--- config.mk ---
export PLATFORM = ihp-sg13g2
export DESIGN_NAME = addnu_loa_pipe
export DESIGN_NICKNAME = d
export VERILOG_FILES = /design/src/rtl/addnu_loa_pipe.sv
export SDC_FILE = /design/constraint.sdc
export NUM_CORES = 1
export LEC_CHECK = 0
export BUFFER_PORTS_ARGS = -buffer_cell sg13g2_buf_2
export CAP_MARGIN = 40
export CORE_UTILIZATION = 40
export CTS_CLUSTER_DIAMETER = 120
export DETAILED_ROUTE_END_ITERATION = 12
export GPL_TIMING_DRIVEN = 0
export HOLD_SLACK_MARGIN = 0.1
export PLACE_DENSITY = 0.69
export SETUP_SLACK_MARGIN = 0.15
export SLEW_MARGIN = 30
export SYNTH_ARGS = -nofsm -noshare
export SYNTH_HDL_FRONTEND = slang
export SYNTH_SLANG_ARGS = --single-unit
--- constraint.sdc ---
create_clock -name clk -period 3.8 [get_ports clk]
set_input_delay 0.76 -clock clk [delete_from_list [all_inputs] [get_ports clk]]
set_output_delay 0.76 -clock clk [all_outputs]
set_load 0.02 [all_outputs]
--- src/rtl/addnu_loa_pipe.sv ---
// -----------------------------------------------------------------------------
// addnu_loa_pipe
//   Parametrised unsigned approximate adder with a lower-part-OR (LOA) low
//   section and a carry chain split across STAGES registered segments.
//   Each transaction carries its own mode bit. An exact reference sum is
//   computed in the same pipeline, so every result is flagged when the
//   approximation changed it. A saturating counter tallies those results.
//
//   Parameters
//     WIDTH        operand width (>= 2)
//     APPROX_BITS  low bits approximated in approx mode (0..WIDTH)
//     STAGES       pipeline depth and latency (1..WIDTH)
//     CNT_W        width of err_cnt
//
//   Ports
//     clk        rising-edge clock
//     rst_n      asynchronous active-low reset
//     in_valid   operands valid
//     in_ready   block accepts operands this cycle
//     in_a/in_b  operands, WIDTH bits
//     in_approx  1 = approximate, 0 = exact; travels with the operands
//     out_valid  result valid
//     out_ready  downstream accepts the result
//     out_sum    WIDTH+1 bit result, MSB is the carry out
//     out_diff   out_sum differs from the exact A+B of this transaction
//     err_cnt    saturating count of accepted results with out_diff = 1
//     cnt_clr    synchronous clear of err_cnt, wins over an increment
// -----------------------------------------------------------------------------
module addnu_loa_pipe #(
   parameter int WIDTH       = 8,
   parameter int APPROX_BITS = 3,
   parameter int STAGES      = 2,
   parameter int CNT_W       = 16
) (
   input  logic             clk,
   input  logic             rst_n,
   input  logic             in_valid,
   output logic             in_ready,
   input  logic [WIDTH-1:0] in_a,
   input  logic [WIDTH-1:0] in_b,
   input  logic             in_approx,
   output logic             out_valid,
   input  logic             out_ready,
   output logic [WIDTH:0]   out_sum,
   output logic             out_diff,
   output logic [CNT_W-1:0] err_cnt,
   input  logic             cnt_clr
);

   // Segment width rounds up; trailing segments may be short or even empty
   // (an empty segment just forwards its carry and still costs one cycle).
   localparam int SEG  = (WIDTH + STAGES - 1) / STAGES;
   localparam int LAST = STAGES - 1;

   // Whole pipe moves together: a stalled output freezes every stage, so no
   // bubble is ever squeezed out and in_ready drops even with empty stages.
   logic advance;

   logic             v_reg    [STAGES];
   logic             mode_reg [STAGES];
   logic [WIDTH-1:0] a_reg    [STAGES];
   logic [WIDTH-1:0] b_reg    [STAGES];
   logic [WIDTH-1:0] res_reg  [STAGES];   // result bits produced so far
   logic [WIDTH-1:0] ref_reg  [STAGES];   // exact reference bits so far
   logic             cr_reg   [STAGES];   // result carry out of the segment
   logic             ce_reg   [STAGES];   // reference carry out of the segment

   assign advance  = !out_valid || out_ready;
   assign in_ready = advance;

   generate
      for (genvar gi = 0; gi < STAGES; gi++) begin : g_stage
         localparam int LO = (gi * SEG < WIDTH) ? gi * SEG : WIDTH;
         localparam int HI = ((gi + 1) * SEG < WIDTH) ? (gi + 1) * SEG : WIDTH;

         logic             src_v;
         logic             src_mode;
         logic [WIDTH-1:0] src_a;
         logic [WIDTH-1:0] src_b;
         logic [WIDTH-1:0] src_res;
         logic [WIDTH-1:0] src_ref;
         logic             src_cr;
         logic             src_ce;

         logic [WIDTH-1:0] res_next;
         logic [WIDTH-1:0] ref_next;
         logic             cr_next;
         logic             ce_next;

         if (gi == 0) begin : g_src_in
            assign src_v    = in_valid;
            assign src_mode = in_approx;
            assign src_a    = in_a;
            assign src_b    = in_b;
            assign src_res  = '0;
            assign src_ref  = '0;
            assign src_cr   = 1'b0;
            assign src_ce   = 1'b0;
         end else begin : g_src_prev
            assign src_v    = v_reg[gi-1];
            assign src_mode = mode_reg[gi-1];
            assign src_a    = a_reg[gi-1];
            assign src_b    = b_reg[gi-1];
            assign src_res  = res_reg[gi-1];
            assign src_ref  = ref_reg[gi-1];
            assign src_cr   = cr_reg[gi-1];
            assign src_ce   = ce_reg[gi-1];
         end

         // Ripple through this segment's bit slice. Below APPROX_BITS in
         // approx mode each bit is a plain OR; the only carry leaving the
         // low part is the AND of its top bit pair, injected at bit K.
         always_comb begin
            res_next = src_res;
            ref_next = src_ref;
            cr_next  = src_cr;
            ce_next  = src_ce;
            for (int i = 0; i < WIDTH; i++) begin
               if (i >= LO && i < HI) begin
                  ref_next[i] = src_a[i] ^ src_b[i] ^ ce_next;
                  ce_next     = (src_a[i] & src_b[i]) | (ce_next & (src_a[i] ^ src_b[i]));
                  if (src_mode && i < APPROX_BITS) begin
                     res_next[i] = src_a[i] | src_b[i];
                     cr_next     = (i == APPROX_BITS - 1) ? (src_a[i] & src_b[i]) : 1'b0;
                  end else begin
                     res_next[i] = src_a[i] ^ src_b[i] ^ cr_next;
                     cr_next     = (src_a[i] & src_b[i]) | (cr_next & (src_a[i] ^ src_b[i]));
                  end
               end
            end
         end

         always_ff @(posedge clk or negedge rst_n) begin
            if (!rst_n) begin
               v_reg[gi]    <= 1'b0;
               mode_reg[gi] <= 1'b0;
               a_reg[gi]    <= '0;
               b_reg[gi]    <= '0;
               res_reg[gi]  <= '0;
               ref_reg[gi]  <= '0;
               cr_reg[gi]   <= 1'b0;
               ce_reg[gi]   <= 1'b0;
            end else if (advance) begin
               v_reg[gi]    <= src_v;
               mode_reg[gi] <= src_mode;
               a_reg[gi]    <= src_a;
               b_reg[gi]    <= src_b;
               res_reg[gi]  <= res_next;
               ref_reg[gi]  <= ref_next;
               cr_reg[gi]   <= cr_next;
               ce_reg[gi]   <= ce_next;
            end
         end
      end
   endgenerate

   assign out_valid = v_reg[LAST];
   assign out_sum   = {cr_reg[LAST], res_reg[LAST]};
   // Exact-mode results equal the reference by construction; the mode gate
   // keeps the flag quiet regardless.
   assign out_diff  = mode_reg[LAST] &&
                      ({cr_reg[LAST], res_reg[LAST]} != {ce_reg[LAST], ref_reg[LAST]});

   always_ff @(posedge clk or negedge rst_n) begin
      if (!rst_n) begin
         err_cnt <= '0;
      end else if (cnt_clr) begin
         err_cnt <= '0;
      end else if (out_valid && out_ready && out_diff && (err_cnt != {CNT_W{1'b1}})) begin
         err_cnt <= err_cnt + 1'b1;
      end
   end

endmodule

* Word-level counts from Yosys, hierarchy flattened
Index checks and enable logic that the tools add are counted.
W data, S select, Z words.
** Word-level totals
- Bits in registers :: 64
- Input bits :: 22
- Output and inout port bits :: 28
** Operators by class
- Add/subtract/negate cells :: 1
- Equality and inequality tests :: 2
- Muxes and demuxes :: 8
- Bitwise gates (word level) :: 61
- Reduce and logical (&&, ||, !) cells :: 7
** Operator list (count)
- $mux W16 :: 2
- $and A1 B1 Y1 :: 22
- $xor A1 B1 Y1 :: 22
- $or A1 B1 Y1 :: 17
- $add A16 B1 Y16 const B :: 1
- $ne A16 B16 Y1 const B :: 1
- $ne A9 B9 Y1 :: 1
- $mux W1 :: 6
- $logic_and A1 B1 Y1 :: 4
- $reduce_bool A2 Y1 :: 1
- $logic_not A1 Y1 :: 1
- $logic_or A1 B1 Y1 :: 1

* Logic depth before layout (Yosys ltp)
- Depth in word-level cells :: 10
- Depth in mapped cells :: 7

* Worst setup path after synthesis
No wires, ideal clock.
- Path kind :: input port to output port
- Start point :: input port out_ready
- End point :: output port in_ready
- Arrival time :: 1238 ps
- Slack :: 1802 ps
- Stages :: 4
- Buffers on the path :: 2
- Path through :: nor2b_1 > buf_1 > inv_1 > buf_1
** On the way
- Longest elaborated chain between the ends :: 1
** RTL lines
- start, declared :: line 43 : input logic out_ready,
- $logic_or A1 B1 Y1 :: line 68 : assign advance = !out_valid || out_ready;
- end, declared :: line 38 : output logic in_ready,
Every way passes these cells.

* Final worst setup path
Same ends and word-level chain as after synthesis.

==> results by group <==
Run status
  • Status: finished, final reports clean

Critical path
  • R2R Path End: err_cnt[4]$_DFFE_PN0P_
  • Required time worst endpoint: 3040 ps
  • R2R cell count: 7
  • Critical path class: in -> out
  • CP Capture Type: output pin
  • Crit path launch: out_ready
  • Critical Path Sink: in_ready
  • Critical path fanouts, max: 8
  • R2R Setup Slk: 2110 ps
  • WP data arrival: 1730 ps
  • Crit start category: input pin
  • Launch point of the worst reg-to-reg path: err_cnt[0]$_DFFE_PN0P_

Cells and area
  • Most frequent cells in the layout: dfrbpq_1, buf_2, nor2_1
  • Layout net count: 412
  • Most common cell after layout, fill and taps aside: dfrbpq_1
  • Design Area, Final: 0.00630 mm^2
  • Area Growth Syn to Fin: 12.9%
  • Ant diodes: 0
  • Share of layout cells above drive strength 1: 0.188
  • Fin cells: 388
  • Max FFs per register: 16

Die
  • Ports: 50
  • Initial Util: 0.419
  • Die H: 153 um
  • Tap cells: 0
  • Row count: 30
  • Die width: 153 um
  • Core region area: 0.0133 mm^2
  • Die area: 0.0235 mm^2

Routing
  • DRT iter0 DRCs: 117
  • Drt total wl: 9850 um
  • Vias: 2,422
  • Detail Route Antenna Nets: 0
  • Via/cell ratio: 6.24
  • Pre-antenna DRT Iters: 4
  • DRC: 0
  • Drt wl/cell: 25.4 um

Clock network
  • Hold_buf cts: 0
  • Post-CTS sizing: 0
  • CTS root buf: buf_4
  • TritonCTS Sinks: 56
  • Total CTS buffers: 9
  • Clk Latency, worst-skew pair: 240 ps
  • Setup Fix Bufs, Post-CTS: 0
  • CTS H-Tree Depth: 3
  • CTS Buffer Depth: 2
  • CTS tree: done
  • Clock-pin transition on the worst setup and hold timing paths: 50 ps

STA
  • Slew Viols, Final: 0
  • Fmax: 402 MHz
  • RSZ-0062 raised after global routing: no
  • Minimum clock period: 2490 ps
  • Worst-Margin Slew: 327 ps
  • TNS Setup: 0 ps
  • WHS: 289 ps
  • Clock Skew: 3.09 ps
  • Setup Viol. Count Final: 0
  • Max-Slew Margin vs Limit: 0.870
  • Setup WS post-layout: 1310 ps
  • Tcrit/Tclk final: 0.655
  • Max-fanout violation count: 0
  • Fin. Hold Viols: 0

Yosys
  • Synthesis Warnings: 1
  • Synth Register Bits: 56
  • Synthesized area: 0.00558 mm^2
  • Cell variety after synth: 30
  • Post-Syn Area per Cell: 18.0 um^2
  • Post-synthesis cell count: 310
  • Post-Syn Nets: 332
  • Sequential area share after synthesis: 0.491

Place
  • Place WS: 1300 ps
  • Cells after DPL: 379
  • IO Port Bufs: 49
  • Post-DP HPWL: 7750 um
  • Placed cell area: 0.00617 mm^2
  • GPL Wtd Cong: 0.512

Global routing
  • Global-route usage over all layers: 0.0591
  • GRT Max-Usage Layer: Metal2
  • Metal3 usage: 0.0949
  • Vias in the first global route: 2,517
  • Remaining Overflow, GRT: 0
  • Metal4 usage: 0.000974
  • Metal2 track demand over resource: 0.147
  • Pin count of the biggest net entering global routing: 9
  • Initial antenna violation count: 0
  • Global-route wire length before repair: 16,000 um

Pwr
  • Pwr/cell area: 230 mW/mm^2
  • Leak pwr: 468 nW
  • Peak supply drop: 1780 uV

Worst hold path
  • Worst min path class: reg -> reg
  • Hold_sp: g_stage[1].src_v$_DFFE_PN0P_

Flow run
  • MaxCap Viol Count: 0
how the worst min path moves through the flow:
stage	endpoint	slack, ps	depth (start not counted)
floorplan	g_stage[1].src_ref[0]$_DFFE_PN0P_	260	2
global placement	out_valid$_DFFE_PN0P_	270	1
detailed placement	out_valid$_DFFE_PN0P_	270	1
CTS	g_stage[1].src_ref[2]$_DFFE_PN0P_	290	2
global route	g_stage[1].src_ref[2]$_DFFE_PN0P_	300	2
finish	out_valid$_DFFE_PN0P_	290	1
power by group:
part	internal [mW]	total [mW]	switching [mW]
Combinational	0.133	0.272	0.139
Clock	0.0874	0.207	0.119
Sequential	0.919	0.973	0.0536
Total	1.14	1.45	0.311
cell usage after synthesis, drive strengths merged:
cell / instances / area share
xor2: 13 / 0.034
xnor2: 17 / 0.044
nand2: 19 / 0.025
a22oi: 5 / 0.0097
a21oi: 16 / 0.026
nand2b: 3 / 0.0049
mux2: 36 / 0.12
nand3: 10 / 0.016
or2: 4 / 0.0068
nor4: 11 / 0.031
and2: 6 / 0.0098
a221oi: 2 / 0.0052
buf: 14 / 0.024
nand3b: 1 / 0.0023
or4: 1 / 0.0026
o21ai: 17 / 0.028
nor2b: 14 / 0.023
dfrbpq: 56 / 0.49
nor2: 37 / 0.048
inv: 9 / 0.0088
nand4: 7 / 0.014
and4: 1 / 0.0026
a21o: 2 / 0.0046
nor3: 9 / 0.021
cell families (layout without fill, tap and decap cells):
kind of cell | count (synthesis) | after routing | synth area share
AOI/OAI and AO/OA | 42 | 42 | 0.0731
and+or+nand+nor | 123 | 123 | 0.207
muxes | 36 | 36 | 0.117
xor gates and xnor gates | 30 | 30 | 0.0780
DFF | 56 | 56 | 0.491
buffers and inverters | 23 | 101 | 0.0332
critical path: stages:
cell	delay, ps
buf_2	60
nor2b_1	30
buf_1	130
inv_1	100
buf_1	180
buf_1	130
buf_1	180
buf_2	150
layer usage:
layer	wire, um	vias up
Metal1	-	1282
Metal2	5030	1095
Metal3	4560	45
Metal4	266	0
Metal5	0	-
final cells by class:
| type | instances | area, um^2 |
|---|---|---|
| plain buffers | 14 | 136 |
| clock buffers | 9 | 131 |
| fillers | 790 | 7030 |
| inverters | 9 | 49.0 |
| multi-input cells | 231 | 2650 |
| flip-flops and latches | 56 | 2740 |
| repair buffers | 69 | 590 |
metrics by stage:
step / utilization / power [mW]
after global routing: 0.473 / 1.52
after global placement: 0.452 / 1.25
final: 0.473 / 1.45
after CTS: 0.473 / 1.46
after detailed placement: 0.463 / 1.26
after floorplan: - / 1.16
Note: power is estimated with default switching activity, not from simulation.
